Note: the PDK is modified. The flow below ran on IHP SG13G2 with a modified .lib file, in which the cells' delays, pin capacitances and power were randomly rescaled. The results are therefore not those of the original IHP SG13G2. The other PDK files (.lef, .gds, wire RC) are unchanged.

### src/rtl/traffic_pkg.sv
// Shared state encodings, colour codes and phase-duration lookup for the traffic blocks.
// Define INTERSECTION_NIGHT_FLASH_EN to include the FLASH state.
package traffic_pkg;

  typedef enum logic [2:0] {
    RST_S = 3'd0,
    NS_G  = 3'd1,
    NS_Y  = 3'd2,
    ALL_R = 3'd3,
    EW_G  = 3'd4,
    EW_Y  = 3'd5,
    PED   = 3'd6
`ifdef INTERSECTION_NIGHT_FLASH_EN
    , FLASH = 3'd7
`endif
  } state_t;

  localparam logic [11:0] RED    = 12'hF00;
  localparam logic [11:0] GREEN  = 12'h0F0;
  localparam logic [11:0] YELLOW = 12'hFF0;
  localparam logic [11:0] OFF    = 12'h000;

  // States without a timed phase report one second so the compare stays well-formed.
  function automatic logic [3:0] dur_of(input state_t s, input int green_s, input int yellow_s,
                                        input int allred_s, input int ped_s);
    logic [3:0] d;
    d = 4'd1;
    case (s)
      NS_G, EW_G: d = 4'(green_s);
      NS_Y, EW_Y: d = 4'(yellow_s);
      ALL_R:      d = 4'(allred_s);
      PED:        d = 4'(ped_s);
      default:    d = 4'd1;
    endcase
    return d;
  endfunction

endpackage

### src/rtl/sec_tick_gen.sv
// One-cycle tick every TICKS_PER_SEC clocks; deasserting en clears the count so the
// next second starts fresh.
module sec_tick_gen #(
  parameter int TICKS_PER_SEC = 1_000_000,
  parameter int CNT_W         = 20
) (
  input  logic clk,
  input  logic rst,
  input  logic en,
  output logic tick
);

  localparam logic [CNT_W-1:0] LAST = CNT_W'(TICKS_PER_SEC - 1);

  logic [CNT_W-1:0] tick_cnt;

  assign tick = en && (tick_cnt == LAST);

  always_ff @(posedge clk or posedge rst) begin
    if (rst) begin
      tick_cnt <= '0;
    end else if (!en || tick) begin
      tick_cnt <= '0;
    end else begin
      tick_cnt <= tick_cnt + 1'b1;
    end
  end

endmodule

### src/rtl/intersection_ctrl.sv
// Four-way intersection sequencer with pedestrian insertion and manual stepping.
// Define INTERSECTION_NIGHT_FLASH_EN to add the night input and the flashing-yellow state.
module intersection_ctrl
  import traffic_pkg::*;
#(
  parameter int TICKS_PER_SEC = 1_000_000,
  parameter int GREEN_S       = 5,
  parameter int YELLOW_S      = 2,
  parameter int ALLRED_S      = 1,
  parameter int PED_S         = 4
) (
  input  logic        clk,
  input  logic        rst,
  input  logic        mode,
  input  logic        pulse,
  input  logic        ped_req,
`ifdef INTERSECTION_NIGHT_FLASH_EN
  input  logic        night,
`endif
  output logic [11:0] ns_rgb,
  output logic [11:0] ew_rgb,
  output logic        ped_walk,
  output logic [2:0]  state_o
);

  state_t     state;
  logic [3:0] sec_cnt;
  logic       next_dir;
  logic       ped_pend;
  logic       tick_en;
  logic       sec_tick;
  logic       adv;
`ifdef INTERSECTION_NIGHT_FLASH_EN
  logic       flash_on;

  // Counter is held clear on entry to and exit from FLASH so both start on a whole second.
  assign tick_en = !mode && (state != RST_S) && (night == (state == FLASH));
`else
  assign tick_en = !mode && (state != RST_S);
`endif

  sec_tick_gen #(
    .TICKS_PER_SEC(TICKS_PER_SEC),
    .CNT_W        (20)
  ) u_sec_tick (
    .clk (clk),
    .rst (rst),
    .en  (tick_en),
    .tick(sec_tick)
  );

  assign adv = (!mode && sec_tick &&
                (sec_cnt == dur_of(state, GREEN_S, YELLOW_S, ALLRED_S, PED_S) - 4'd1))
             || (mode && pulse);

  always_ff @(posedge clk or posedge rst) begin
    if (rst) begin
      state    <= RST_S;
      sec_cnt  <= 4'd0;
      next_dir <= 1'b0;
      ped_pend <= 1'b0;
`ifdef INTERSECTION_NIGHT_FLASH_EN
      flash_on <= 1'b0;
`endif
    end else begin
      if (mode || adv) begin
        sec_cnt <= 4'd0;
      end else if (sec_tick) begin
        sec_cnt <= sec_cnt + 4'd1;
      end

      if (ped_req && state != PED) begin
        ped_pend <= 1'b1;
      end

`ifdef INTERSECTION_NIGHT_FLASH_EN
      if (night && !mode) begin
        state    <= FLASH;
        ped_pend <= 1'b0;
        sec_cnt  <= 4'd0;
        if (state != FLASH) begin
          flash_on <= 1'b1;
        end else if (sec_tick) begin
          flash_on <= !flash_on;
        end
      end else
`endif
      // Later assignments to ped_pend override the request latch above, so PED entry wins.
      case (state)
        RST_S: state <= ALL_R;
        NS_G:  if (adv) state <= NS_Y;
        NS_Y:  if (adv) begin
                 state    <= ALL_R;
                 next_dir <= 1'b1;
               end
        EW_G:  if (adv) state <= EW_Y;
        EW_Y:  if (adv) begin
                 state    <= ALL_R;
                 next_dir <= 1'b0;
               end
        ALL_R: if (adv) begin
                 if (ped_pend) begin
                   state    <= PED;
                   ped_pend <= 1'b0;
                 end else begin
                   state <= next_dir ? EW_G : NS_G;
                 end
               end
        PED:   if (adv) state <= next_dir ? EW_G : NS_G;
`ifdef INTERSECTION_NIGHT_FLASH_EN
        FLASH: begin
                 ped_pend <= 1'b0;
                 sec_cnt  <= 4'd0;
                 if (!night) begin
                   state    <= ALL_R;
                   next_dir <= 1'b0;
                 end
               end
`endif
        default: state <= RST_S;
      endcase
    end
  end

  always_comb begin
    ns_rgb   = OFF;
    ew_rgb   = OFF;
    ped_walk = 1'b0;
    case (state)
      NS_G:  begin ns_rgb = GREEN;  ew_rgb = RED;    end
      NS_Y:  begin ns_rgb = YELLOW; ew_rgb = RED;    end
      EW_G:  begin ns_rgb = RED;    ew_rgb = GREEN;  end
      EW_Y:  begin ns_rgb = RED;    ew_rgb = YELLOW; end
      ALL_R: begin ns_rgb = RED;    ew_rgb = RED;    end
      PED:   begin ns_rgb = RED;    ew_rgb = RED;    ped_walk = 1'b1; end
`ifdef INTERSECTION_NIGHT_FLASH_EN
      FLASH: begin
               ns_rgb = flash_on ? YELLOW : OFF;
               ew_rgb = flash_on ? YELLOW : OFF;
             end
`endif
      default: begin ns_rgb = OFF; ew_rgb = OFF; end
    endcase
  end

  assign state_o = state;

endmodule
### config.mk
export PLATFORM = ihp-sg13g2
export DESIGN_NAME = intersection_ctrl
export DESIGN_NICKNAME = d
export VERILOG_FILES = /design/src/rtl/traffic_pkg.sv /design/src/rtl/sec_tick_gen.sv /design/src/rtl/intersection_ctrl.sv
export SDC_FILE = /design/constraint.sdc
export NUM_CORES = 1
export LEC_CHECK = 0
export BUFFER_PORTS_ARGS = -buffer_cell sg13g2_buf_2
export CORE_UTILIZATION = 50
export DETAILED_ROUTE_END_ITERATION = 7
export LIB_FILES = /design/modified/sg13g2_stdcell_typ_1p20V_25C.lib
export PLACE_DENSITY_LB_ADDON = 0.08
export RECOVER_POWER = 25
export SLEW_MARGIN = 10
export SYNTH_ARGS = -nofsm -noshare
export SYNTH_HDL_FRONTEND = slang
export SYNTH_SLANG_ARGS = --single-unit
### constraint.sdc
create_clock -name clk -period 3.3 [get_ports clk]
set_clock_uncertainty 0.15 [all_clocks]
set_input_delay 0.165 -clock clk [delete_from_list [all_inputs] [get_ports clk]]
set_output_delay 0.165 -clock clk [all_outputs]
set_load 0.05 [all_outputs]
### ihp-sg13g2_excerpts/config.mk
# From ihp-sg13g2/config.mk (excerpt)
# A value set with ?= is a default, which the design's own settings replace.
export DONT_USE_CELLS += \
sg13g2_lgcp_1 \
sg13g2_sighold \
sg13g2_slgcp_1 \
sg13g2_dfrbp_2
export IO_PLACER_V ?= Metal2
export IO_PLACER_H ?= Metal3
export MIN_ROUTING_LAYER    ?= Metal2
export MAX_ROUTING_LAYER    ?= Metal5
### ihp-sg13g2_excerpts/tech.lef
# From ihp-sg13g2/lef/sg13g2_tech.lef (excerpt)
LAYER Metal1
  TYPE ROUTING ;
  DIRECTION HORIZONTAL ;
  PITCH 0.42 ;
  WIDTH 0.16 ;
END Metal1
LAYER Metal2
  TYPE ROUTING ;
  DIRECTION VERTICAL ;
  PITCH 0.48 ;
  WIDTH 0.20 ;
END Metal2
LAYER Metal3
  TYPE ROUTING ;
  DIRECTION HORIZONTAL ;
  PITCH 0.42 ;
  WIDTH 0.20 ;
END Metal3
LAYER Metal4
  TYPE ROUTING ;
  DIRECTION VERTICAL ;
  PITCH 0.48 ;
  WIDTH 0.20 ;
END Metal4
LAYER Metal5
  TYPE ROUTING ;
  DIRECTION HORIZONTAL ;
  PITCH 0.42 ;
  WIDTH 0.20 ;
END Metal5
# From ihp-sg13g2/lef/sg13g2_stdcell.lef (excerpt)
SITE CoreSite
  CLASS CORE ;
  SIZE 0.48 BY 3.78 ;
END CoreSite
### ihp-sg13g2_excerpts/setRC.tcl
# From ihp-sg13g2/setRC.tcl (excerpt)
# Resistance in kohm and capacitance in pF, per um of wire. Final timing uses extracted values instead.
set_layer_rc -layer Metal2 -resistance 2.53519E-03 -capacitance 1.69121E-04
set_layer_rc -layer Metal3 -resistance 1.54329E-03 -capacitance 1.82832E-04
set_layer_rc -layer Metal4 -resistance 6.31424E-04 -capacitance 1.66454E-04
set_layer_rc -layer Metal5 -resistance 6.84051E-04 -capacitance 8.57431E-05
set_wire_rc -signal -resistance 2.07259E-03 -capacitance 1.73072E-04
set_wire_rc -clock -resistance 2.48603E-03 -capacitance 1.44812E-04
### ihp-sg13g2_excerpts/modified/cells.lib
/* modified .lib: these are not the original PDK's values */
/* An excerpt, not the whole library; the values are the modified ones that the flow read. Cells:
   for some kinds of gate, the type with the most instances after synthesis of run 1. It also covers
   part of the worst setup path after layout of run 1. Delay tables are given for some arcs of that
   path, cut to the rows and columns near its slews and loads. Of an arc's conditions, only those
   that set its delay on the path are kept. Further tables are examples, with their first few index
   points only. Other cells, attributes and tables are omitted. */
/* /design/modified/sg13g2_stdcell_typ_1p20V_25C.lib (modified) */
library (sg13g2_stdcell_typ_1p20V_25C) {
  delay_model : table_lookup;
  capacitive_load_unit (1,pf);
  leakage_power_unit : "1pW";
  time_unit : "1ns";
  voltage_unit : "1V";
  input_threshold_pct_fall : 50;
  input_threshold_pct_rise : 50;
  nom_voltage : 1.2;
  output_threshold_pct_fall : 50;
  output_threshold_pct_rise : 50;
  slew_lower_threshold_pct_fall : 20;
  slew_lower_threshold_pct_rise : 20;
  slew_upper_threshold_pct_fall : 80;
  slew_upper_threshold_pct_rise : 80;
  power_lut_template (POWER_7x7ds1) {
    variable_1 : input_transition_time;
    variable_2 : total_output_net_capacitance;
  }
  lu_table_template (TIMING_DELAY_7x7ds1) {
    variable_1 : input_net_transition;
    variable_2 : total_output_net_capacitance;
  }
  power_lut_template (passive_POWER_7x1ds1) {
    variable_1 : input_transition_time;
  }
  cell (sg13g2_a21o_1) {
    area : 12.7008;
    pin (X) {
      direction : "output";
      function : "((A1*A2)+B1)";
      max_capacitance : 0.3;
      timing () {
        related_pin : "A2";
        timing_sense : positive_unate;
        timing_type : combinational;
        when : "!B1";
        cell_rise (TIMING_DELAY_7x7ds1) {
          index_1 ("0.0186, 0.0966, 0.174");
          index_2 ("0.001, 0.0234");
          values ( \
            "0.121108, 0.222048", \
            "0.168613, 0.270158", \
            "0.203305, 0.306416" \
          );
        }
      }
    }
    pin (A1) {
      direction : "input";
      capacitance : 0.0025817;
      rise_capacitance : 0.00257448;
      fall_capacitance : 0.00258893;
    }
    pin (A2) {
      direction : "input";
      capacitance : 0.00266697;
      rise_capacitance : 0.00270882;
      fall_capacitance : 0.00262512;
    }
    pin (B1) {
      direction : "input";
      capacitance : 0.00250005;
      rise_capacitance : 0.00256116;
      fall_capacitance : 0.00243894;
    }
  }
  cell (sg13g2_a21oi_1) {
    area : 9.072;
    cell_leakage_power : 132.793;
    pin (Y) {
      direction : "output";
      function : "!((A1*A2)+B1)";
      max_capacitance : 0.3;
    }
    pin (A1) {
      direction : "input";
      capacitance : 0.00286322;
      rise_capacitance : 0.00283662;
      fall_capacitance : 0.00288982;
    }
    pin (A2) {
      direction : "input";
      capacitance : 0.00289702;
      rise_capacitance : 0.00294103;
      fall_capacitance : 0.002853;
    }
    pin (B1) {
      direction : "input";
      capacitance : 0.00273438;
      rise_capacitance : 0.00280136;
      fall_capacitance : 0.0026674;
    }
  }
  cell (sg13g2_and2_1) {
    area : 9.072;
    cell_leakage_power : 181.645;
    pin (X) {
      direction : "output";
      function : "(A*B)";
      max_capacitance : 0.3;
      timing () {
        related_pin : "A";
        timing_sense : positive_unate;
        timing_type : combinational;
        cell_rise (TIMING_DELAY_7x7ds1) {
          index_1 ("0.0186, 0.0966");
          index_2 ("0.001, 0.0234, 0.039");
          values ( \
            "0.0696124, 0.141836, 0.187724", \
            "0.103412, 0.176657, 0.222466" \
          );
        }
      }
    }
    pin (A) {
      direction : "input";
      capacitance : 0.0029748;
      rise_capacitance : 0.00297691;
      fall_capacitance : 0.00297267;
    }
    pin (B) {
      direction : "input";
      capacitance : 0.00296726;
      rise_capacitance : 0.00302971;
      fall_capacitance : 0.00290481;
    }
  }
  cell (sg13g2_buf_1) {
    area : 7.2576;
    cell_leakage_power : 90.4599;
    pin (X) {
      direction : "output";
      function : "A";
      max_capacitance : 0.3;
      timing () {
        related_pin : "A";
        timing_sense : positive_unate;
        timing_type : combinational;
        cell_rise (TIMING_DELAY_7x7ds1) {
          index_1 ("0.0186, 0.0966, 0.174");
          index_2 ("0.001, 0.0234, 0.039");
          values ( \
            "0.0477129, 0.110702, 0.152535", \
            "0.0796553, 0.143259, 0.18516", \
            "0.0996365, 0.163948, 0.205769" \
          );
        }
      }
    }
    pin (A) {
      direction : "input";
      capacitance : 0.00237656;
      rise_capacitance : 0.00240737;
      fall_capacitance : 0.00234575;
    }
  }
  cell (sg13g2_dfrbpq_1) {
    area : 48.9888;
    cell_leakage_power : 745.353;
    pin (Q) {
      direction : "output";
      function : "IQ";
      max_capacitance : 0.3;
      timing () {
        related_pin : "CLK";
        timing_sense : non_unate;
        timing_type : rising_edge;
        cell_rise (TIMING_DELAY_7x7ds1) {
          index_1 ("0.0186, 0.0966");
          index_2 ("0.001, 0.0234");
          values ( \
            "0.162564, 0.230418", \
            "0.201638, 0.27009" \
          );
        }
      }
    }
    pin (CLK) {
      direction : "input";
      capacitance : 0.00315744;
      rise_capacitance : 0.00338506;
      fall_capacitance : 0.00289187;
      internal_power () {
        rise_power (passive_POWER_7x1ds1) {
          index_1 ("0.0186, 0.0966");
          values ( \
            "0.00850604, 0.00820859" \
          );
        }
      }
    }
    pin (D) {
      direction : "input";
      capacitance : 0.00161837;
      rise_capacitance : 0.00160686;
      fall_capacitance : 0.00162988;
    }
    pin (RESET_B) {
      direction : "input";
      capacitance : 0.00579879;
      rise_capacitance : 0.00581011;
      fall_capacitance : 0.00578935;
    }
    ff (IQ,IQN) {
      clear : "RESET_B'";
      clocked_on : "CLK";
      next_state : "D";
    }
  }
  cell (sg13g2_inv_1) {
    area : 5.4432;
    cell_leakage_power : 66.1534;
    pin (Y) {
      direction : "output";
      function : "!(A)";
      max_capacitance : 0.3;
      timing () {
        related_pin : "A";
        timing_sense : negative_unate;
        timing_type : combinational;
        cell_rise (TIMING_DELAY_7x7ds1) {
          index_1 ("0.0186, 0.0966, 0.174");
          index_2 ("0.001, 0.0234, 0.039");
          values ( \
            "0.0277623, 0.114611, 0.172985", \
            "0.0537751, 0.171962, 0.232662", \
            "0.0667701, 0.217391, 0.28517" \
          );
        }
      }
    }
    pin (A) {
      direction : "input";
      capacitance : 0.00272408;
      rise_capacitance : 0.00277324;
      fall_capacitance : 0.00267492;
    }
  }
  cell (sg13g2_mux2_1) {
    area : 18.144;
    cell_leakage_power : 226.632;
    pin (X) {
      direction : "output";
      function : "(!S*A0)+(S*A1)";
      max_capacitance : 0.3;
      timing () {
        related_pin : "A1";
        timing_sense : positive_unate;
        timing_type : combinational;
        cell_fall (TIMING_DELAY_7x7ds1) {
          index_1 ("0.0186, 0.0966");
          index_2 ("0.001, 0.0234");
          values ( \
            "0.0921438, 0.16318", \
            "0.122241, 0.194215" \
          );
        }
      }
    }
    pin (A0) {
      direction : "input";
      capacitance : 0.00316983;
      rise_capacitance : 0.00321823;
      fall_capacitance : 0.00312141;
    }
    pin (A1) {
      direction : "input";
      capacitance : 0.00328846;
      rise_capacitance : 0.00333667;
      fall_capacitance : 0.00324024;
    }
    pin (S) {
      direction : "input";
      capacitance : 0.00575735;
      rise_capacitance : 0.00581011;
      fall_capacitance : 0.00570459;
    }
  }
  cell (sg13g2_nand2_1) {
    area : 7.2576;
    cell_leakage_power : 102.369;
    pin (Y) {
      direction : "output";
      function : "!(A*B)";
      max_capacitance : 0.3;
    }
    pin (A) {
      direction : "input";
      capacitance : 0.00256848;
      rise_capacitance : 0.0026056;
      fall_capacitance : 0.00253136;
    }
    pin (B) {
      direction : "input";
      capacitance : 0.00265053;
      rise_capacitance : 0.00275547;
      fall_capacitance : 0.00254558;
    }
  }
  cell (sg13g2_nand4_1) {
    area : 10.8864;
    pin (Y) {
      direction : "output";
      function : "!(A*B*C*D)";
      max_capacitance : 0.3;
      timing () {
        related_pin : "A";
        timing_sense : negative_unate;
        timing_type : combinational;
        cell_fall (TIMING_DELAY_7x7ds1) {
          index_1 ("0.0186, 0.0966");
          index_2 ("0.001, 0.0234, 0.039");
          values ( \
            "0.0502851, 0.207865, 0.315669", \
            "0.0732897, 0.237161, 0.345369" \
          );
        }
      }
    }
    pin (A) {
      direction : "input";
      capacitance : 0.00255522;
      rise_capacitance : 0.0025832;
      fall_capacitance : 0.00252723;
    }
    pin (B) {
      direction : "input";
      capacitance : 0.0026792;
      rise_capacitance : 0.00276521;
      fall_capacitance : 0.00259318;
    }
    pin (C) {
      direction : "input";
      capacitance : 0.00269587;
      rise_capacitance : 0.00279319;
      fall_capacitance : 0.00259855;
    }
    pin (D) {
      direction : "input";
      capacitance : 0.00266941;
      rise_capacitance : 0.00277793;
      fall_capacitance : 0.0025609;
    }
  }
  cell (sg13g2_nor2_1) {
    area : 7.2576;
    cell_leakage_power : 133.507;
    pin (Y) {
      direction : "output";
      function : "!(A+B)";
      max_capacitance : 0.3;
      internal_power () {
        related_pin : "B";
        rise_power (POWER_7x7ds1) {
          index_1 ("0.0186, 0.0966, 0.174");
          index_2 ("0.001, 0.0234, 0.039");
          values ( \
            "0.00184645, 0.0021918, 0.00219388", \
            "0.00177749, 0.00198243, 0.00201179", \
            "0.00190487, 0.00196415, 0.00197988" \
          );
        }
      }
    }
    pin (A) {
      direction : "input";
      capacitance : 0.00270621;
      rise_capacitance : 0.00268084;
      fall_capacitance : 0.00273157;
    }
    pin (B) {
      direction : "input";
      capacitance : 0.00259796;
      rise_capacitance : 0.00266357;
      fall_capacitance : 0.00253235;
    }
  }
  cell (sg13g2_nor2b_2) {
    area : 12.7008;
    pin (Y) {
      direction : "output";
      function : "!(A+!B_N)";
      max_capacitance : 0.6;
      timing () {
        related_pin : "A";
        timing_sense : negative_unate;
        timing_type : combinational;
        cell_fall (TIMING_DELAY_7x7ds1) {
          index_1 ("0.0966, 0.174");
          index_2 ("0.001, 0.0468");
          values ( \
            "0.0392955, 0.122412", \
            "0.0494213, 0.157155" \
          );
        }
      }
    }
    pin (A) {
      direction : "input";
      capacitance : 0.00504777;
      rise_capacitance : 0.0051869;
      fall_capacitance : 0.00490864;
    }
    pin (B_N) {
      direction : "input";
      capacitance : 0.00238562;
      rise_capacitance : 0.00242527;
      fall_capacitance : 0.00234597;
    }
  }
  cell (sg13g2_o21ai_1) {
    area : 9.072;
    cell_leakage_power : 181.095;
    pin (Y) {
      direction : "output";
      function : "!((A1+A2)*B1)";
      max_capacitance : 0.3;
      timing () {
        related_pin : "A1";
        timing_sense : negative_unate;
        timing_type : combinational;
        cell_rise (TIMING_DELAY_7x7ds1) {
          index_1 ("0.0186, 0.0966");
          index_2 ("0.001, 0.0234");
          values ( \
            "0.0882308, 0.295188", \
            "0.12586, 0.337962" \
          );
        }
      }
    }
    pin (A1) {
      direction : "input";
      capacitance : 0.00377614;
      rise_capacitance : 0.00387988;
      fall_capacitance : 0.00367239;
    }
    pin (A2) {
      direction : "input";
      capacitance : 0.00374147;
      rise_capacitance : 0.00395084;
      fall_capacitance : 0.0035321;
    }
    pin (B1) {
      direction : "input";
      capacitance : 0.00359479;
      rise_capacitance : 0.00369557;
      fall_capacitance : 0.003494;
    }
  }
  cell (sg13g2_or2_1) {
    area : 9.072;
    cell_leakage_power : 124.087;
    pin (X) {
      direction : "output";
      function : "(A+B)";
      max_capacitance : 0.3;
    }
    pin (A) {
      direction : "input";
      capacitance : 0.00274031;
      rise_capacitance : 0.00272982;
      fall_capacitance : 0.00275079;
    }
    pin (B) {
      direction : "input";
      capacitance : 0.0025498;
      rise_capacitance : 0.00260735;
      fall_capacitance : 0.00249225;
    }
  }
  cell (sg13g2_or3_1) {
    area : 12.7008;
    pin (X) {
      direction : "output";
      function : "(A+B+C)";
      max_capacitance : 0.3;
      timing () {
        related_pin : "A";
        timing_sense : positive_unate;
        timing_type : combinational;
        cell_rise (TIMING_DELAY_7x7ds1) {
          index_1 ("0.174, 0.3294, 0.6408");
          index_2 ("0.001, 0.0234");
          values ( \
            "0.154557, 0.234745", \
            "0.201893, 0.285064", \
            "0.268854, 0.359717" \
          );
        }
      }
    }
    pin (A) {
      direction : "input";
      capacitance : 0.0028796;
      rise_capacitance : 0.00289134;
      fall_capacitance : 0.00286786;
    }
    pin (B) {
      direction : "input";
      capacitance : 0.00280567;
      rise_capacitance : 0.00284646;
      fall_capacitance : 0.00276488;
    }
    pin (C) {
      direction : "input";
      capacitance : 0.00266742;
      rise_capacitance : 0.00277432;
      fall_capacitance : 0.00256053;
    }
  }
  cell (sg13g2_tielo) {
    area : 7.2576;
    cell_leakage_power : 80.9872;
    pin (L_LO) {
      direction : "output";
      function : "0";
    }
  }
  cell (sg13g2_xnor2_1) {
    area : 14.5152;
    cell_leakage_power : 278.517;
    pin (Y) {
      direction : "output";
      function : "!(A^B)";
      max_capacitance : 0.3;
      timing () {
        related_pin : "A";
        timing_sense : non_unate;
        timing_type : combinational;
        cell_rise (TIMING_DELAY_7x7ds1) {
          index_1 ("0.0186, 0.0966");
          index_2 ("0.001, 0.0234");
          values ( \
            "0.0772425, 0.264709", \
            "0.116352, 0.310388" \
          );
        }
      }
      internal_power () {
        related_pin : "B";
        rise_power (POWER_7x7ds1) {
          index_1 ("0.0186, 0.0966, 0.174");
          index_2 ("0.001, 0.0234, 0.039");
          values ( \
            "0.0070001, 0.00697101, 0.00681219", \
            "0.00670337, 0.00684211, 0.00680839", \
            "0.00670828, 0.00685437, 0.00680598" \
          );
        }
      }
    }
    pin (A) {
      direction : "input";
      capacitance : 0.00607153;
      rise_capacitance : 0.00610738;
      fall_capacitance : 0.00603569;
    }
    pin (B) {
      direction : "input";
      capacitance : 0.00549537;
      rise_capacitance : 0.00551838;
      fall_capacitance : 0.00547237;
    }
  }
}
The following results are with the modified .lib, not the original.
# --- Word level (Yosys, flattened, before mapping) ---
# Cells that the tools add are included.
classes:
  muxes: 22
  n_eq_ne: 16
  n_reduce_logical: 21
  n_addsub: 3
op_table:
  columns: ["op", "n"]
  rows:
  - ["one-hot mux 12 bit (3 select lines)", 2]
  - ["2-to-1 mux 3 bit", 7]
  - ["adder 20 x 1 -> 20 bit, second input constant", 1]
  - ["equality test 20 bit, second input constant", 1]
  - ["2-to-1 mux 20 bit", 1]
  - ["one-hot mux 3 bit (6 select lines)", 1]
  - ["inequality test 2 bit, second input constant", 6]
  - ["equality test 3 bit, second input constant", 3]
  - ["one-hot mux 3 bit (3 select lines)", 1]
  - ["2-to-1 mux 4 bit", 2]
  - ["OR reduction 4 bit", 2]
  - ["2-to-1 mux 1 bit", 7]
  - ["equality test 3 x 2 -> 1 bit, second input constant", 2]
  - ["logical AND 1 bit", 6]
  - ["AND reduction 5 bit", 1]
  - ["adder 4 x 1 -> 4 bit, second input constant", 1]
  - ["equality test 4 bit", 1]
  - ["nonzero test 2 bit", 2]
  - ["OR reduction 2 bit", 2]
  - ["subtractor 4 x 1 -> 4 bit, second input constant", 1]
  - ["equality test 3 x 1 -> 1 bit, second input constant", 1]
  - ["zero test 3 bit", 1]
  - ["logical OR 1 bit", 3]
  - ["inequality test 3 bit, second input constant", 1]
  - ["other kinds (5)", 6]
word_totals:
  register_bits: 29
  inputBits: 5
  elab_cells: 67
  out_inout_bits: 28

# --- Depth between registers and ports, before layout ---
# Gate-level depths: netlist of run 1.
logic_depth:
  word_depth: 9
  mapped_depth: 9
  mapped_depth_nobuf: 6

# --- Cells and area by module ---
# Synthesis of run 1 repeated with hierarchy kept, for this count alone.
hier_totals:
  cells_unflattened: 218
  area_unflattened_um2: 3363.8
modules_own_cells:
  columns: ["module", "seq_area_each_um2", "instances", "area_per_inst_um2", "cells_each"]
  rows:
  - ["sec_tick_gen", 979.8, 1, 1972.3, 113]
  - ["intersection_ctrl", 440.9, 1, 1391.6, 105]

# --- Least setup slack after synthesis of run 1 ---
# No wires, ideal clock.
synth_timing:
  path_kind: "reg-to-reg"
  from: "register state[2] (netlist: state_o[2])"
  to: "register state[0] (netlist: state_o[0])"
  period_less_slack_ns: 1.953
  setup_slack_ns: 1.347
  path_stages_with_launch: 9
  setup_ns: 0.149
  t_required_ns: 3.001
  path_buffers: 2
  t_arrival_ns: 1.654
  cell_sequence: "dfrbpq_1 -> buf_8 -> nor2b_2 -> a21oi_2 -> mux2_1 -> or3_1 -> buf_4 -> a221oi_1 -> a221oi_1"
synth_between:
  elab_chain_len: 9
  word_cells_on_any_way: 25
  cone_classes: "1 x add/sub; 12 x eq/ne; 2 x mux; 10 x reduce/logical"
synth_rtl:
  columns: ["element", "line_no", "text"]
  rows:
  - ["from (decl)", "intersection_ctrl.sv:26", "state_t state;"]
  - ["from (signal assigned)", "intersection_ctrl.sv:106", "state <= next_dir ? EW_G : NS_G;"]
  - ["from (signal assigned)", "intersection_ctrl.sv:109", "PED: if (adv) state <= next_dir ? EW_G : NS_G;"]
  - ["equality test 3 bit (tied with other cells)", "traffic_pkg.sv:28, intersection_ctrl.sv:89", null]
  - ["OR reduction 2 bit, on equally long branches", null, null]
  - ["one-hot mux 3 bit (3 select lines)", "traffic_pkg.sv:28", "case (s)"]
  - ["subtractor 4 x 1 -> 4 bit", "intersection_ctrl.sv:53", "(sec_cnt == dur_of(state, GREEN_S, YELLOW_S, ALLRED_S, PED_S) - 4'd1))"]
  - ["equality test 4 bit", "intersection_ctrl.sv:53", null]
  - ["logical AND 1 bit", "intersection_ctrl.sv:52", "assign adv = (!mode && sec_tick &&"]
  - ["logical OR 1 bit", "intersection_ctrl.sv:54", "|| (mode && pulse);"]
  - ["inequality test 2 bit (no source line) / inequality test 2 x 1 -> 1 bit (equally long branches)", null, null]
  - ["AND reduction 5 bit (no source line)", null, null]
# Parallel ways exist; a longest one is shown, timed or not.
# A chain may end at the register's enable or synchronous reset.

# --- Worst setup path after layout of run 1 ---
layout_timing:
  from: "register state[0] (netlist: state_o[0])"
  to: "register state[1] (netlist: state_o[1])"
# Same word-level chain as after synthesis.

# --- The excerpt's cells in the synthesized netlist of run 1 ---
synth_cell_usage:
  columns: ["lib_cell", "n", "total_area_um2"]
  rows:
  - ["nor2_1", 33, 239.5]
  - ["dfrbpq_1", 29, 1420.7]
  - ["buf_1", 23, 166.9]
  - ["nand2_1", 17, 123.4]
  - ["xnor2_1", 15, 217.7]
  - ["inv_1", 10, 54.4]
  - ["a21oi_1", 8, 72.6]
  - ["nand4_1", 7, 76.2]
  - ["or2_1", 5, 45.4]
  - ["and2_1", 4, 36.3]
  - ["o21ai_1", 4, 36.3]
  - ["a21o_1", 3, 38.1]
  - ["mux2_1", 2, 36.3]
  - ["nor2b_2", 2, 25.4]
  - ["or3_1", 2, 25.4]
  - ["tielo", 1, 7.3]
  - ["other types (16)", 53, 596.8]
  - ["total", 218, 3218.6]

# --- Slew, load and delay along the final worst setup path of run 1 ---
# Loads are pin plus wire capacitance. Wire resistance can move a delay away from a plain table lookup.
layout_path_start:
  path_kind: "reg-to-reg"
  launch_clock_arrival_ns: 0.2098
layout_arcs:
  columns: ["lib_cell", "pins", "edges", "wire_delay_in_ns", "in_slew_ns", "fanout", "load_pF", "arc_delay_ns", "out_arrival_ns"]
  rows:
  - ["dfrbpq_1", "CLK->Q", "rise->rise", 0.0000, 0.0393, 5, 0.0211, 0.2339, 0.4437]
  - ["buf_1", "A->X", "rise->rise", 0.0003, 0.0967, 7, 0.0381, 0.1824, 0.6264]
  - ["nor2b_2", "A->Y", "rise->fall", 0.0003, 0.1542, 4, 0.0233, 0.0960, 0.7227]
  - ["mux2_1", "A1->X", "fall->fall", 0.0002, 0.0697, 1, 0.0038, 0.1208, 0.8437]
  - ["a221oi_1", "B2->Y", "fall->rise", 0.0000, 0.0372, 2, 0.0068, 0.2370, 1.0807]
  - ["or3_1", "A->X", "rise->rise", 0.0000, 0.2199, 5, 0.0224, 0.2459, 1.3266]
  - ["buf_1", "A->X", "rise->rise", 0.0003, 0.1171, 7, 0.0264, 0.1567, 1.4836]
  - ["a21o_1", "A2->X", "rise->rise", 0.0002, 0.1096, 1, 0.0033, 0.1847, 1.6685]
  - ["nand4_1", "A->Y", "rise->fall", 0.0000, 0.0452, 1, 0.0075, 0.1046, 1.7731]
layout_capture:
  t_arrival_ns: 1.7732
  t_required_ns: 3.2141
  setup_slack_ns: 1.4408

The following results are with the modified .lib, not the original.
==> impl_results.html, run 1 <==
<table>
<tr><th>Metric</th><th>Value</th></tr>
<tr><th colspan="2">Synth</th></tr>
<tr><td>Top cells by area, synth</td><td>sg13g2_dfrbpq_1, sg13g2_nor2_1, sg13g2_xnor2_1</td></tr>
<tr><td>Post-Synthesis Cell Area</td><td>roughly 3200 um2</td></tr>
<tr><td>Sequential cell area fraction in the yosys report</td><td>0.4414</td></tr>
<tr><td>Dominant combinational cell family by area after synthesis</td><td>simple AND/OR/NAND/NOR gates</td></tr>
<tr><td>Multiplexer area fraction after synthesis</td><td>0.01127</td></tr>
<tr><td>Xor/xnor share of the synthesized area</td><td>0.09470</td></tr>
<tr><td>Number of distinct library cells after synthesis</td><td>32</td></tr>
<tr><td>Yosys top cell area share</td><td>0.4414</td></tr>
<tr><td>Number of warnings printed during yosys synthesis</td><td>1</td></tr>
<tr><td>Compound-gate portion of the synthesized area</td><td>0.07832</td></tr>
<tr><td>Basic-gate share of the synthesized area counting and, or, nand and nor cells</td><td>0.2796</td></tr>
<tr><td>Dominant cell type by area after synthesis</td><td>sg13g2_dfrbpq_1</td></tr>
<tr><td>Synth Area per Inst</td><td>between 10 and 15 um2</td></tr>
<tr><td>Yosys reg bits</td><td>29</td></tr>
<tr><td>Synthesized instance count</td><td>218</td></tr>
<tr><th colspan="2">Critical path</th></tr>
<tr><td>Startpoint of the most critical register-to-register path</td><td>state_o[0]</td></tr>
<tr><td>Critical Setup Path Class</td><td>reg -&gt; reg</td></tr>
<tr><td>Setup crit start</td><td>state_o[0]</td></tr>
<tr><td>Crit path capture type</td><td>register</td></tr>
<tr><td>Type of origin of the critical path</td><td>register</td></tr>
<tr><td>Peak fanout along the critical path</td><td>7</td></tr>
<tr><td>Worst r2r path cells</td><td>8</td></tr>
<tr><td>Critical Path AT</td><td>roughly 1.8 ns</td></tr>
<tr><td>Required @ worst endpoint</td><td>between 3 and 4 ns</td></tr>
<tr><th colspan="2">Timing</th></tr>
<tr><td>Setup TNS</td><td>0 ns</td></tr>
<tr><td>Maximum clock frequency</td><td>about 540 MHz</td></tr>
<tr><td>Final clock period utilization by the worst path</td><td>0.5634</td></tr>
<tr><td>Min Clock Period, post-route</td><td>~1.9 ns</td></tr>
<tr><td>Max-fanout violation count</td><td>0</td></tr>
<tr><td>Transition time at the pin with the least slew margin</td><td>around 0.33 ns</td></tr>
<tr><td>Number of hold violations in the final report</td><td>0</td></tr>
<tr><td>Normalized max-slew margin</td><td>0.8685</td></tr>
<tr><td>Unrepaired setup endpoints after global routing</td><td>no</td></tr>
<tr><td>Final setup violation count</td><td>0</td></tr>
<tr><td>Max-slew violations</td><td>0</td></tr>
<tr><th colspan="2">Floorplanning</th></tr>
<tr><td>Standard-cell row count</td><td>20</td></tr>
<tr><td>Die Footprint</td><td>roughly 13,000 um2</td></tr>
<tr><td>Total core area</td><td>~6000 um2</td></tr>
<tr><td>Width of the chip</td><td>115.2 um</td></tr>
<tr><td>Starting density of the core</td><td>0.5343</td></tr>
<tr><td>Die Y</td><td>~120 um</td></tr>
<tr><td>Number of top-level design ports</td><td>33</td></tr>
<tr><td>Tapcells inserted</td><td>0</td></tr>
<tr><th colspan="2">Global routing</th></tr>
<tr><td>Aggregate global routing overflow</td><td>0</td></tr>
<tr><td>Initial antenna violation count</td><td>0</td></tr>
<tr><td>Global-route total usage across every layer</td><td>0.05860</td></tr>
<tr><td>Vias in the first global route</td><td>roughly 1,400</td></tr>
<tr><td>Wire length of the first global-routing pass</td><td>a little under 9000 um</td></tr>
<tr><td>Maximum number of pins on one net before global-route repair</td><td>9</td></tr>
<tr><th colspan="2">Clocking</th></tr>
<tr><td>Maximum buffer depth of the clock tree</td><td>2</td></tr>
<tr><td>Clock tree from TritonCTS</td><td>done</td></tr>
<tr><td>Quantity of hold-fixing buffers added after cts</td><td>1</td></tr>
<tr><td>Clock Latency Late Sink</td><td>around 0.21 ns</td></tr>
<tr><td>H-tree level count</td><td>3</td></tr>
<tr><td>CTS Buf Count</td><td>9</td></tr>
<tr><td>Post-CTS Repair Setup Buffers</td><td>0</td></tr>
<tr><td>Clk sinks</td><td>29</td></tr>
<tr><td>Clock-pin slew on the worst setup and hold paths</td><td>roughly 0.040 ns</td></tr>
<tr><td>Root buf cell</td><td>sg13g2_buf_4</td></tr>
<tr><td>Number of gates resized after CTS</td><td>0</td></tr>
<tr><th colspan="2">Cells and area</th></tr>
<tr><td>P&amp;R area growth vs syn</td><td>9.696%</td></tr>
<tr><td>Cell area after layout</td><td>approximately 3500 um2</td></tr>
<tr><td>Register cell area after layout</td><td>1421 um2</td></tr>
<tr><td>Number of antenna cells inserted</td><td>0</td></tr>
<tr><td>Area of the multi-input gates</td><td>approximately 1500 um2</td></tr>
<tr><td>Layout fillers</td><td>333</td></tr>
<tr><td>Core Util, Final</td><td>0.5861</td></tr>
<tr><td>Fraction of final layout cells sized beyond drive strength 1</td><td>0.1694</td></tr>
<tr><td>Nets</td><td>approximately 250</td></tr>
<tr><th colspan="2">Power</th></tr>
<tr><td>Static Leakage</td><td>between 0.2 and 0.25 uW</td></tr>
<tr><td>Share of total power in sequential cells</td><td>0.357</td></tr>
<tr><td>Internal power component</td><td>668.1 uW</td></tr>
<tr><td>Power density over the cells</td><td>328.3 nW/um2</td></tr>
<tr><td>Net switching power</td><td>490.9 uW</td></tr>
<tr><td>Switching Share</td><td>0.4235</td></tr>
<tr><td>Clock share of power</td><td>0.181</td></tr>
<tr><td>Combinational share of power</td><td>0.461</td></tr>
<tr><td>Worst-case vdd ir drop</td><td>between 3 and 4 mV</td></tr>
<tr><th colspan="2">Placed design</th></tr>
<tr><td>Final weighted congestion in routability-driven placement</td><td>0.5953</td></tr>
<tr><td>Post-place instance area</td><td>roughly 3400 um2</td></tr>
<tr><td>Count of input and output buffers</td><td>24</td></tr>
<tr><td>HPWL Detailed</td><td>4119 um</td></tr>
<tr><th colspan="2">Worst hold path</th></tr>
<tr><td>Worst hold path depth</td><td>3</td></tr>
<tr><td>Type of the most critical hold path</td><td>in -&gt; reg</td></tr>
<tr><td>Min-delay src</td><td>ped_req</td></tr>
<tr><th colspan="2">Route</th></tr>
<tr><td>Number of DRC violations after detailed routing</td><td>0</td></tr>
<tr><td>Final antenna-violating net count</td><td>0</td></tr>
<tr><td>Total vias in the final route</td><td>1,452</td></tr>
<tr><td>Mean routed wirelength per cell</td><td>~22 um</td></tr>
<tr><td>Post-Route WL</td><td>5367 um</td></tr>
<tr><td>1st-pass router iterations</td><td>4</td></tr>
<tr><td>Via-to-Cell Ratio</td><td>a little under 6</td></tr>
<tr><td>Number of DRC violations after detailed-routing iteration 0</td><td>48</td></tr>
<tr><th colspan="2">Run</th></tr>
<tr><td>Max cap viols</td><td>0</td></tr>
<tr><th colspan="2">Outcome</th></tr>
<tr><td>Outcome</td><td>finished clean</td></tr>
</table>
-- worst paths after layout --
kind | end | slack [ns]
worst max-delay path | state_o[1] | 1.44
max in group asynchronous | u_sec_tick.tick_cnt[10] | 2.45
worst min-delay path | ped_pend | 0.02
worst max register to register | state_o[1] | 1.44
worst min register to register | u_sec_tick.tick_cnt[0] | 0.18
min in group asynchronous | u_sec_tick.tick_cnt[6] | 0.24
-- state kept, by name, indices dropped and copies added, names as in the netlist --
| signal | flops |
|---|---|
| next_dir | 1 |
| ped_pend | 1 |
| sec_cnt | 4 |
| state_o | 3 |
| u_sec_tick.tick_cnt | 20 |
-- metal layers --
layer | routed length, um | GRT usage
Metal5 | 0 | 0
Metal4 | 117 | 0
Metal3 | 2372 | 0.08619
Metal2 | 2878 | 0.1577
-- critical path: stages (launching register included) --
cell             delay (ns)
sg13g2_dfrbpq_1        0.23
sg13g2_buf_1           0.18
sg13g2_nor2b_2         0.10
sg13g2_mux2_1          0.12
sg13g2_a221oi_1        0.24
sg13g2_or3_1           0.25
sg13g2_buf_1           0.16
sg13g2_a21o_1          0.18
sg13g2_nand4_1         0.10
-- kinds of logic after synthesis --
kind of cell,Yosys count
DFF,29
buffers and inverters,39
xor gates and xnor gates,21
other,1
muxes,2
AOI/OAI and AO/OA,23
and+or+nand+nor,103
-- power by group through the flow --
stage               sequential, uW  clock [uW]  combinational, uW
detailed placement             417           0                536
global route                   417         234                568
finish                         414         210                535
floorplan                      443           0                404
CTS                            414         219                536
global placement               417           0                532
-- through the flow --
step / hold WS, ns / total power [uW] / std cells / setup WS, ns
after floorplan: 0.07291 / 847.9 / 225 / 1.347
after global placement: 0.1558 / 948.6 / 235 / 1.506
after detailed placement: 0.1705 / 953.0 / 235 / 1.492
after CTS: 0.004343 / 1169 / 248 / 1.460
after global routing: 0.01854 / 1219 / 248 / 1.273
final: 0.02043 / 1159 / 248 / 1.441
-- cell type report --
| type | instances | share of cell area |
|---|---|---|
| multi-input cells | 149 | 0.4229 |
| flip-flops and latches | 29 | 0.4024 |
| repair buffers | 39 | 0.09507 |
| clock buffers | 12 | 0.04471 |
| inverters | 11 | 0.01850 |
| tie cells | 8 | 0.01644 |
-- synth_stat cells (all sizes together) --
library cell / n
nand2: 17
a221oi: 4
nand2b: 7
tielo: 1
inv: 11
xor2: 6
or3: 2
nor2: 34
a21o: 3
nand4: 7
nor4: 5
a21oi: 9
nand3b: 2
nand3: 9
mux2: 2
or2: 5
xnor2: 15
o21ai: 4
nor3: 6
nor2b: 5
buf: 28
a22oi: 3
and2: 4
dfrbpq: 29
-- cell usage in the layout (no fill, tap or decap) --
| cell | synthesis | final |
|---|---|---|
| sg13g2_a21o_1 | 3 | 3 |
| sg13g2_a21oi_1 | 8 | 8 |
| sg13g2_a21oi_2 | 1 | 1 |
| sg13g2_a221oi_1 | 4 | 4 |
| sg13g2_a22oi_1 | 3 | 3 |
| sg13g2_and2_1 | 4 | 4 |
| sg13g2_buf_1 | 23 | 14 |
| sg13g2_buf_2 | 3 | 27 |
| sg13g2_buf_4 | 1 | 9 |
| sg13g2_dfrbpq_1 | 29 | 29 |
| sg13g2_dlygate4sd3_1 | 0 | 1 |
| sg13g2_inv_1 | 10 | 10 |
| sg13g2_inv_4 | 1 | 1 |
| sg13g2_mux2_1 | 2 | 2 |
| sg13g2_nand2_1 | 17 | 17 |
| sg13g2_nand2b_1 | 7 | 7 |
| sg13g2_nand3_1 | 9 | 9 |
| sg13g2_nand3b_1 | 2 | 2 |
| sg13g2_nand4_1 | 7 | 7 |
| sg13g2_nor2_1 | 33 | 33 |
| sg13g2_nor2_2 | 1 | 1 |
| sg13g2_nor2b_1 | 3 | 3 |
| sg13g2_nor2b_2 | 2 | 2 |
| sg13g2_nor3_1 | 6 | 6 |
| sg13g2_nor4_1 | 4 | 4 |
| sg13g2_nor4_2 | 1 | 1 |
| sg13g2_o21ai_1 | 4 | 4 |
| sg13g2_or2_1 | 5 | 5 |
| sg13g2_or3_1 | 2 | 2 |
| sg13g2_tielo | 1 | 8 |
| sg13g2_xnor2_1 | 15 | 15 |
| sg13g2_xor2_1 | 6 | 6 |
Power figures use the tool's default switching activity.
==> inputs of run 2 (changes only) <==
Settings changed: ABC_AREA set to 1.
Clock period 3.3 ns to 1.74 ns, I/O delays scaled along.
The following results are with the modified .lib, not the original.
==> run 2 against run 1 <==
Effect of this change: critical endpoint is now u_sec_tick.tick_cnt[2]; register-to-register slack got worse by 1.4 ns; first-iteration DRC count up 77%; largest cell class is now registers; die area decreased by 6.1%.
==> impl_results.html, run 2 <==
<table>
<tr><th>Metric</th><th>Value</th></tr>
<tr><th colspan="2">Outcome</th></tr>
<tr><td>Outcome</td><td>finished clean (unchanged)</td></tr>
<tr><th colspan="2">Worst hold path</th></tr>
<tr><td>Min-delay src</td><td>pulse (was ped_req)</td></tr>
<tr><td>Type of the most critical hold path</td><td>in -&gt; reg (unchanged)</td></tr>
<tr><td>Worst Hold End</td><td>next_dir (was ped_pend)</td></tr>
<tr><td>Worst hold path depth</td><td>6 (was 3)</td></tr>
<tr><th colspan="2">Global routing</th></tr>
<tr><td>Maximum number of pins on one net before global-route repair</td><td>9 (unchanged)</td></tr>
<tr><td>Initial antenna violation count</td><td>0 (unchanged)</td></tr>
<tr><td>Global-route total usage across every layer</td><td>0.06037 (was 0.05860)</td></tr>
<tr><td>Aggregate global routing overflow</td><td>0 (unchanged)</td></tr>
<tr><td>Wire length of the first global-routing pass</td><td>8193 um (was 8827 um)</td></tr>
<tr><td>Vias in the first global route</td><td>1,406 (was 1,440)</td></tr>
<tr><th colspan="2">Critical path</th></tr>
<tr><td>Crit path capture type</td><td>register (unchanged)</td></tr>
<tr><td>Capturing point of the worst reg2reg path</td><td>u_sec_tick.tick_cnt[2] (was state_o[1])</td></tr>
<tr><td>Worst path most repeated cell</td><td>sg13g2_buf_1 (unchanged)</td></tr>
<tr><td>Startpoint of the most critical register-to-register path</td><td>u_sec_tick.tick_cnt[1] (was state_o[0])</td></tr>
<tr><td>Category of cells accounting for the largest share of critical-path delay</td><td>buffers and inverters (was simple AND/OR/NAND/NOR gates)</td></tr>
<tr><td>Worst r2r path cells</td><td>18 (was 8)</td></tr>
<tr><td>Worst-path cell with the longest stage delay</td><td>sg13g2_dfrbpq_2 (was sg13g2_or3_1)</td></tr>
<tr><td>Critical Path AT</td><td>1.61 ns (was 1.77 ns)</td></tr>
<tr><td>Type of origin of the critical path</td><td>register (unchanged)</td></tr>
<tr><td>Count of buffer and inverter cells on the critical path</td><td>16 (was 2)</td></tr>
<tr><td>Crit-path cells</td><td>nand3_1, buf_1, buf_1, buf_1, buf_1, buf_1, buf_1, buf_1, buf_1, buf_1, buf_1, buf_1, buf_1, buf_1, buf_1, buf_1, buf_1, and3_1 (was buf_1, nor2b_2, mux2_1, a221oi_1, or3_1, buf_1, a21o_1, nand4_1)</td></tr>
<tr><td>Required @ worst endpoint</td><td>1.69 ns (was 3.21 ns)</td></tr>
<tr><td>Critical Setup Path Class</td><td>reg -&gt; reg (unchanged)</td></tr>
<tr><td>CP peak stage delay</td><td>0.20 ns (was 0.25 ns)</td></tr>
<tr><td>Total number of cells along the worst setup path</td><td>18 (was 8)</td></tr>
<tr><td>Slack of the worst reg-to-reg path</td><td>0.08 ns (was 1.44 ns)</td></tr>
<tr><td>Peak fanout along the critical path</td><td>3 (was 7)</td></tr>
<tr><th colspan="2">Cells and area</th></tr>
<tr><td>Largest register FFs</td><td>20 (unchanged)</td></tr>
<tr><td>Nets</td><td>273 (was 252)</td></tr>
<tr><td>Fraction of final layout cells sized beyond drive strength 1</td><td>0.2088 (was 0.1694)</td></tr>
<tr><td>Top register by number of flip-flops</td><td>u_sec_tick.tick_cnt (unchanged)</td></tr>
<tr><td>Most used cells in the layout excluding fill and tap cells</td><td>sg13g2_buf_1, sg13g2_nand2_1, sg13g2_nor2_1 (was sg13g2_nor2_1, sg13g2_dfrbpq_1, sg13g2_buf_2)</td></tr>
<tr><td>Number of antenna cells inserted</td><td>0 (unchanged)</td></tr>
<tr><td>P&amp;R area growth vs syn</td><td>18.95% (was 9.696%)</td></tr>
<tr><td>Most common cell after layout, fill and taps aside</td><td>sg13g2_buf_1 (was sg13g2_nor2_1)</td></tr>
<tr><td>Cell area after layout</td><td>3496 um2 (was 3531 um2)</td></tr>
<tr><th colspan="2">Synth</th></tr>
<tr><td>Post-Synthesis Cell Area</td><td>2939 um2 (was 3219 um2)</td></tr>
<tr><td>Yosys top cell area share</td><td>0.4833 (was 0.4414)</td></tr>
<tr><td>Yosys reg bits</td><td>29 (unchanged)</td></tr>
<tr><td>Most common flop cell mapped by yosys</td><td>sg13g2_dfrbpq_1 (unchanged)</td></tr>
<tr><td>Dominant combinational cell family by area after synthesis</td><td>simple AND/OR/NAND/NOR gates (unchanged)</td></tr>
<tr><td>Most frequent cells after synthesis</td><td>sg13g2_nand2_1, sg13g2_nor2_1, sg13g2_dfrbpq_1, sg13g2_inv_1 (was sg13g2_nor2_1, sg13g2_dfrbpq_1, sg13g2_buf_1)</td></tr>
<tr><td>Synth Area per Inst</td><td>13.67 um2 (was 14.76 um2)</td></tr>
<tr><td>Dominant cell type by area after synthesis</td><td>sg13g2_dfrbpq_1 (unchanged)</td></tr>
<tr><td>Most used standard cell by instance count after synthesis</td><td>sg13g2_nand2_1 (was sg13g2_nor2_1)</td></tr>
<tr><td>Basic-gate share of the synthesized area counting and, or, nand and nor cells</td><td>0.3605 (was 0.2796)</td></tr>
<tr><td>Sequential cell area fraction in the yosys report</td><td>0.4833 (was 0.4414)</td></tr>
<tr><td>Top cells by area, synth</td><td>sg13g2_dfrbpq_1, sg13g2_nand2_1, sg13g2_nor2_1 (was sg13g2_dfrbpq_1, sg13g2_nor2_1, sg13g2_xnor2_1)</td></tr>
<tr><td>Number of distinct library cells after synthesis</td><td>25 (was 32)</td></tr>
<tr><td>Compound-gate portion of the synthesized area</td><td>0.03519 (was 0.07832)</td></tr>
<tr><td>Number of warnings printed during yosys synthesis</td><td>1 (unchanged)</td></tr>
<tr><td>Xor/xnor share of the synthesized area</td><td>0.009877 (was 0.09470)</td></tr>
<tr><td>Synthesized instance count</td><td>215 (was 218)</td></tr>
<tr><td>Multiplexer area fraction after synthesis</td><td>0 (was 0.01127)</td></tr>
<tr><th colspan="2">Route</th></tr>
<tr><td>Metal2 wire length</td><td>2925 um (was 2878 um)</td></tr>
<tr><td>1st-pass router iterations</td><td>4 (unchanged)</td></tr>
<tr><td>Mean routed wirelength per cell</td><td>19.41 um (was 21.64 um)</td></tr>
<tr><td>Number of DRC violations after detailed routing</td><td>0 (unchanged)</td></tr>
<tr><td>Sum of Metal4 wire segment lengths after detailed routing</td><td>197 um (was 117 um)</td></tr>
<tr><td>Top layer in use</td><td>Metal4 (unchanged)</td></tr>
<tr><td>Number of DRC violations after detailed-routing iteration 0</td><td>85 (was 48)</td></tr>
<tr><td>Post-Route WL</td><td>5299 um (was 5367 um)</td></tr>
<tr><td>Via-to-Cell Ratio</td><td>5.410 (was 5.855)</td></tr>
<tr><td>Routed Metal3 length</td><td>2176 um (was 2372 um)</td></tr>
<tr><td>Total vias in the final route</td><td>1,477 (was 1,452)</td></tr>
<tr><td>Final antenna-violating net count</td><td>0 (unchanged)</td></tr>
<tr><th colspan="2">Floorplanning</th></tr>
<tr><td>Total core area</td><td>5481 um2 (was 6024 um2)</td></tr>
<tr><td>Width of the chip</td><td>111.7 um (was 115.2 um)</td></tr>
<tr><td>Die Y</td><td>111.7 um (was 115.2 um)</td></tr>
<tr><td>Die Footprint</td><td>12,470 um2 (was 13,280 um2)</td></tr>
<tr><td>Number of top-level design ports</td><td>33 (unchanged)</td></tr>
<tr><td>Starting density of the core</td><td>0.5362 (was 0.5343)</td></tr>
<tr><td>Standard-cell row count</td><td>19 (was 20)</td></tr>
<tr><td>Tapcells inserted</td><td>0 (unchanged)</td></tr>
<tr><th colspan="2">Placed design</th></tr>
<tr><td>Post-place instance area</td><td>3106 um2 (was 3357 um2)</td></tr>
<tr><td>Count of input and output buffers</td><td>24 (unchanged)</td></tr>
<tr><td>Final weighted congestion in routability-driven placement</td><td>0.5500 (was 0.5953)</td></tr>
<tr><td>HPWL Detailed</td><td>3922 um (was 4119 um)</td></tr>
<tr><th colspan="2">Timing</th></tr>
<tr><td>Final hold slack</td><td>0.02563 ns (was 0.02043 ns)</td></tr>
<tr><td>Max-slew violations</td><td>0 (unchanged)</td></tr>
<tr><td>Transition time at the pin with the least slew margin</td><td>0.2505 ns (was 0.3296 ns)</td></tr>
<tr><td>Final setup violation count</td><td>0 (unchanged)</td></tr>
<tr><td>Final clock period utilization by the worst path</td><td>0.9542 (was 0.5634)</td></tr>
<tr><td>Min Clock Period, post-route</td><td>1.660 ns (was 1.859 ns)</td></tr>
<tr><td>Number of hold violations in the final report</td><td>0 (unchanged)</td></tr>
<tr><td>Max-fanout violation count</td><td>0 (unchanged)</td></tr>
<tr><td>Maximum clock frequency</td><td>602.3 MHz (was 537.9 MHz)</td></tr>
<tr><td>Normalized max-slew margin</td><td>0.9001 (was 0.8685)</td></tr>
<tr><th colspan="2">Power</th></tr>
<tr><td>Power density over the cells</td><td>660.2 nW/um2 (was 328.3 nW/um2)</td></tr>
<tr><td>Static Leakage</td><td>0.1907 uW (was 0.2307 uW)</td></tr>
<tr><td>Worst-case vdd ir drop</td><td>7.773 mV (was 3.823 mV)</td></tr>
<tr><th colspan="2">Clocking</th></tr>
<tr><td>Clock-pin slew on the worst setup and hold paths</td><td>0.04 ns (about the same)</td></tr>
<tr><td>Maximum buffer depth of the clock tree</td><td>2 (unchanged)</td></tr>
<tr><td>Clk sinks</td><td>29 (unchanged)</td></tr>
<tr><td>Clock tree from TritonCTS</td><td>done (unchanged)</td></tr>
<tr><td>Clock Latency Late Sink</td><td>0.21 ns (about the same)</td></tr>
<tr><td>Root buf cell</td><td>sg13g2_buf_4 (unchanged)</td></tr>
<tr><td>H-tree level count</td><td>3 (unchanged)</td></tr>
<tr><td>CTS Buf Count</td><td>9 (unchanged)</td></tr>
<tr><th colspan="2">Run</th></tr>
<tr><td>Max cap viols</td><td>0 (unchanged)</td></tr>
</table>
run 2: per-stage QoR:
| step | total power [uW] | cells | util | setup WS [ns] | setup TNS [ns] |
|---|---|---|---|---|---|
| 6_report | 2308 | 273 | 0.6379 | 0.07966 | 0 |
| 5_1_grt | 2423 | 273 | 0.6379 | -0.05201 | -0.2697 |
| 4_1_cts | 2310 | 248 | 0.6038 | 0.08533 | 0 |
| 3_5_place_dp | 1872 | 231 | 0.5667 | 0.1067 | 0 |
| 3_3_place_gp | 1861 | 231 | 0.5667 | 0.1563 | 0 |
| 2_1_floorplan | 1648 | 222 | - | -0.03255 | -0.1950 |
run 2: worst max-delay path by stage:
| stage | to | from |
|---|---|---|
| after floorplan | ns_rgb[10] | state_o[0] |
| after global placement | u_sec_tick.tick_cnt[19] | u_sec_tick.tick_cnt[0] |
| after detailed placement | u_sec_tick.tick_cnt[18] | u_sec_tick.tick_cnt[0] |
| after CTS | u_sec_tick.tick_cnt[18] | u_sec_tick.tick_cnt[0] |
| after global routing | u_sec_tick.tick_cnt[18] | u_sec_tick.tick_cnt[1] |
| final | u_sec_tick.tick_cnt[2] | u_sec_tick.tick_cnt[1] |
run 2: cells by family (layout without fill, tap and decap cells):
group | after synthesis | in the layout
other cells | 1 | 8
compound gates | 11 | 11
buf+inv | 51 | 102
flops | 29 | 29
simple gates | 121 | 121
xor+xnor | 2 | 2
run 2: report_power, final:
| part | switching [uW] | internal [uW] |
|---|---|---|
| logic | 789 | 278 |
| clock network | 182 | 252 |
| registers | 44.3 | 762 |
| total | 1020 | 1290 |
run 2: what timing repair did:
item | 4_1_cts | 5_1_grt
hold buffers | 1 | 0
gates resized for setup | 0 | 3
endpoints found under the hold margin | 3 | 0
setup endpoints to repair | 0 | 18
setup buffers | 0 | 26
run 2: worst reg2reg max path: stages, from the launching register on:
cell and delay (ns):
sg13g2_dfrbpq_2 0.20, sg13g2_nand3_1 0.12, sg13g2_buf_1 0.09, sg13g2_buf_1 0.06, sg13g2_buf_1 0.06, sg13g2_buf_1 0.06, sg13g2_buf_1 0.06, sg13g2_buf_1 0.06
sg13g2_buf_1 0.06, sg13g2_buf_1 0.06, sg13g2_buf_1 0.06, sg13g2_buf_1 0.06, sg13g2_buf_1 0.06, sg13g2_buf_1 0.07, sg13g2_buf_1 0.06, sg13g2_buf_1 0.06
sg13g2_buf_1 0.06, sg13g2_buf_1 0.06, sg13g2_and3_1 0.07
run 2: routing by layer:
metal / track usage / vias to the layer above
Metal5: 0 / -
Metal4: 0 / 0
Metal3: 0.08847 / 39
Metal2: 0.1622 / 646
Metal1: - / 792
run 2: cell type report:
| class | count | area (um2) |
|---|---|---|
| inverter | 30 | 166.9 |
| tie | 8 | 58.06 |
| timing repair buffer | 56 | 459.0 |
| fill | 286 | 1985 |
| clock buffer | 16 | 186.9 |
| multi-input combinational | 134 | 1199 |
| sequential | 29 | 1426 |
==> inputs of run 3 (changes only) <==
Settings changed: CORE_UTILIZATION 50 to 25.
The following results are with the modified .lib, not the original.
==> run 3 against run 2 <==
Effect of this change: first-iteration DRC count down 35%; final cell count down 3.3%; largest cell class unchanged; non-clock buffer count down 9; combinational power about the same.
==> impl_results.html, run 3 (same netlist as run 2, synthesis figures left out) <==
<table>
<tr><th>Metric</th><th>Value</th></tr>
<tr><th colspan="2">Clocking</th></tr>
<tr><td>CTS Buf Count</td><td>9 (unchanged)</td></tr>
<tr><td>Root buf cell</td><td>sg13g2_buf_4 (unchanged)</td></tr>
<tr><td>Maximum buffer depth of the clock tree</td><td>2 (unchanged)</td></tr>
<tr><td>H-tree level count</td><td>3 (unchanged)</td></tr>
<tr><td>Clock Latency Late Sink</td><td>0.21 ns (about the same)</td></tr>
<tr><td>Clk sinks</td><td>29 (unchanged)</td></tr>
<tr><td>Clock-pin slew on the worst setup and hold paths</td><td>0.04 ns (about the same)</td></tr>
<tr><td>Clock tree from TritonCTS</td><td>done (unchanged)</td></tr>
<tr><th colspan="2">Timing</th></tr>
<tr><td>Setup TNS</td><td>0 ns (unchanged)</td></tr>
<tr><td>Number of hold violations in the final report</td><td>0 (unchanged)</td></tr>
<tr><td>Max-slew violations</td><td>0 (unchanged)</td></tr>
<tr><td>Min Clock Period, post-route</td><td>1.562 ns (was 1.660 ns)</td></tr>
<tr><td>Transition time at the pin with the least slew margin</td><td>0.2458 ns (was 0.2505 ns)</td></tr>
<tr><td>Max-fanout violation count</td><td>0 (unchanged)</td></tr>
<tr><td>Normalized max-slew margin</td><td>0.9020 (was 0.9001)</td></tr>
<tr><td>Maximum clock frequency</td><td>640.4 MHz (was 602.3 MHz)</td></tr>
<tr><td>Final clock period utilization by the worst path</td><td>0.8975 (was 0.9542)</td></tr>
<tr><td>Unrepaired setup endpoints after global routing</td><td>yes</td></tr>
<tr><td>Final setup violation count</td><td>0 (unchanged)</td></tr>
<tr><td>Final hold slack</td><td>0.01309 ns (was 0.02563 ns)</td></tr>
<tr><th colspan="2">Cells and area</th></tr>
<tr><td>Fraction of final layout cells sized beyond drive strength 1</td><td>0.2348 (was 0.2088)</td></tr>
<tr><td>Largest register FFs</td><td>20 (unchanged)</td></tr>
<tr><td>P&amp;R area growth vs syn</td><td>17.16% (was 18.95%)</td></tr>
<tr><td>Most used cells in the layout excluding fill and tap cells</td><td>sg13g2_nand2_1, sg13g2_buf_2, sg13g2_inv_1 (was sg13g2_buf_1, sg13g2_nand2_1, sg13g2_nor2_1)</td></tr>
<tr><td>Nets</td><td>264 (was 273)</td></tr>
<tr><td>Cell area after layout</td><td>3444 um2 (was 3496 um2)</td></tr>
<tr><td>Top register by number of flip-flops</td><td>u_sec_tick.tick_cnt (unchanged)</td></tr>
<tr><td>Number of antenna cells inserted</td><td>0 (unchanged)</td></tr>
<tr><td>Most common cell after layout, fill and taps aside</td><td>sg13g2_nand2_1 (was sg13g2_buf_1)</td></tr>
<tr><th colspan="2">Route</th></tr>
<tr><td>Final antenna-violating net count</td><td>0 (unchanged)</td></tr>
<tr><td>Mean routed wirelength per cell</td><td>20.08 um (was 19.41 um)</td></tr>
<tr><td>1st-pass router iterations</td><td>4 (unchanged)</td></tr>
<tr><td>Number of DRC violations after detailed-routing iteration 0</td><td>55 (was 85)</td></tr>
<tr><td>Post-Route WL</td><td>5302 um (was 5299 um)</td></tr>
<tr><td>Via-to-Cell Ratio</td><td>5.106 (was 5.410)</td></tr>
<tr><td>Total vias in the final route</td><td>1,348 (was 1,477)</td></tr>
<tr><td>Number of DRC violations after detailed routing</td><td>0 (unchanged)</td></tr>
<tr><th colspan="2">Critical path</th></tr>
<tr><td>Worst r2r path cells</td><td>12 (was 18)</td></tr>
<tr><td>Type of origin of the critical path</td><td>register (unchanged)</td></tr>
<tr><td>Crit path capture type</td><td>register (unchanged)</td></tr>
<tr><td>Required @ worst endpoint</td><td>1.67 ns (was 1.69 ns)</td></tr>
<tr><td>Critical Path AT</td><td>1.49 ns (was 1.61 ns)</td></tr>
<tr><td>Critical Setup Path Class</td><td>reg -&gt; reg (unchanged)</td></tr>
<tr><td>Peak fanout along the critical path</td><td>4 (was 3)</td></tr>
<tr><th colspan="2">Power</th></tr>
<tr><td>Power density over the cells</td><td>671.6 nW/um2 (was 660.2 nW/um2)</td></tr>
<tr><td>Static Leakage</td><td>0.7028 uW (was 0.1907 uW)</td></tr>
<tr><td>Worst-case vdd ir drop</td><td>7.511 mV (was 7.773 mV)</td></tr>
<tr><td>Power, Total</td><td>2313 uW (was 2308 uW)</td></tr>
<tr><th colspan="2">Floorplanning</th></tr>
<tr><td>Number of top-level design ports</td><td>33 (unchanged)</td></tr>
<tr><td>Die Y</td><td>143.4 um (was 111.7 um)</td></tr>
<tr><td>Width of the chip</td><td>143.4 um (was 111.7 um)</td></tr>
<tr><td>Total core area</td><td>11,430 um2 (was 5481 um2)</td></tr>
<tr><td>Tapcells inserted</td><td>0 (unchanged)</td></tr>
<tr><td>Standard-cell row count</td><td>28 (was 19)</td></tr>
<tr><td>Starting density of the core</td><td>0.2571 (was 0.5362)</td></tr>
<tr><td>Die Footprint</td><td>20,570 um2 (was 12,470 um2)</td></tr>
<tr><th colspan="2">Placed design</th></tr>
<tr><td>Count of input and output buffers</td><td>24 (unchanged)</td></tr>
<tr><td>Post-place instance area</td><td>3144 um2 (was 3106 um2)</td></tr>
<tr><td>Final weighted congestion in routability-driven placement</td><td>0.5353 (was 0.5500)</td></tr>
<tr><td>HPWL Detailed</td><td>4217 um (was 3922 um)</td></tr>
<tr><th colspan="2">Global routing</th></tr>
<tr><td>Vias in the first global route</td><td>1,416 (was 1,406)</td></tr>
<tr><td>Maximum number of pins on one net before global-route repair</td><td>9 (unchanged)</td></tr>
<tr><td>Wire length of the first global-routing pass</td><td>8632 um (was 8193 um)</td></tr>
<tr><td>Initial antenna violation count</td><td>0 (unchanged)</td></tr>
<tr><td>Global-route total usage across every layer</td><td>0.03873 (was 0.06037)</td></tr>
<tr><td>Aggregate global routing overflow</td><td>0 (unchanged)</td></tr>
<tr><th colspan="2">Outcome</th></tr>
<tr><td>Outcome</td><td>finished clean (unchanged)</td></tr>
<tr><th colspan="2">Run</th></tr>
<tr><td>Max cap viols</td><td>0 (unchanged)</td></tr>
<tr><th colspan="2">Worst hold path</th></tr>
<tr><td>Worst hold path depth</td><td>6 (unchanged)</td></tr>
<tr><td>Type of the most critical hold path</td><td>in -&gt; reg (unchanged)</td></tr>
</table>
[run 3: metrics by stage]
| step | setup slack [ns] | instances | utilization |
|---|---|---|---|
| floorplan | -0.03255 | 222 | - |
| global placement | 0.08240 | 236 | 0.2751 |
| detailed placement | 0.07012 | 236 | 0.2751 |
| CTS | 0.05156 | 253 | 0.2929 |
| global route | -0.01183 | 264 | 0.3013 |
| finish | 0.1784 | 264 | 0.3013 |
[run 3: area by class of cell]
class                   instances  area, um2
flip-flops and latches         29       1428
tie cells                       8      58.06
fillers                       803       7987
repair buffers                 47      397.4
multi-input cells             134       1207
clock buffers                  16      186.9
inverters                      30      166.9
[run 3: power breakdown]
group	internal, uW	switching, uW
sequential	762	42.6
clock	252	182
combinational	288	785
total	1300	1010
[run 3: critical path: stages (launching register included)]
cell and delay [ns]:
sg13g2_dfrbpq_2 0.20, sg13g2_nand3_1 0.11, sg13g2_nor2b_2 0.09, sg13g2_nand4_1 0.15
sg13g2_nor2b_2 0.08, sg13g2_nand4_1 0.12, sg13g2_nor2b_2 0.10, sg13g2_nand3_1 0.11
sg13g2_nor2_2 0.10, sg13g2_nand2_2 0.06, sg13g2_nor2b_2 0.07, sg13g2_nor2_2 0.04
sg13g2_nor3_2 0.05
[run 3: path summary, 6_finish.rpt]
path,start,to,slack [ns]
max reg2reg,u_sec_tick.tick_cnt[1],u_sec_tick.tick_cnt[17],0.18
min in group asynchronous,rst,sec_cnt[3],0.10
max in group asynchronous,rst,u_sec_tick.tick_cnt[13],1.03
max,u_sec_tick.tick_cnt[1],u_sec_tick.tick_cnt[17],0.18
min,pulse,next_dir,0.01
min reg2reg,u_sec_tick.tick_cnt[0],u_sec_tick.tick_cnt[0],0.13
[run 3: metal layers]
| layer | vias up | routed length [um] | GRT usage | share of wire |
|---|---|---|---|---|
| Metal1 | 772 | - | - | - |
| Metal2 | 568 | 2871 | 0.09221 | 0.54 |
| Metal3 | 8 | 2398 | 0.06556 | 0.45 |
| Metal4 | 0 | 31 | 0 | 0.0058 |
| Metal5 | - | 0 | 0 | 0 |
[run 3: timing repair]
item,4_1_cts,5_1_grt
resized for setup,0,6
setup buffers,0,11
endpoints found under the hold margin,4,0
setup endpoints to repair,0,18
hold buffers,1,0
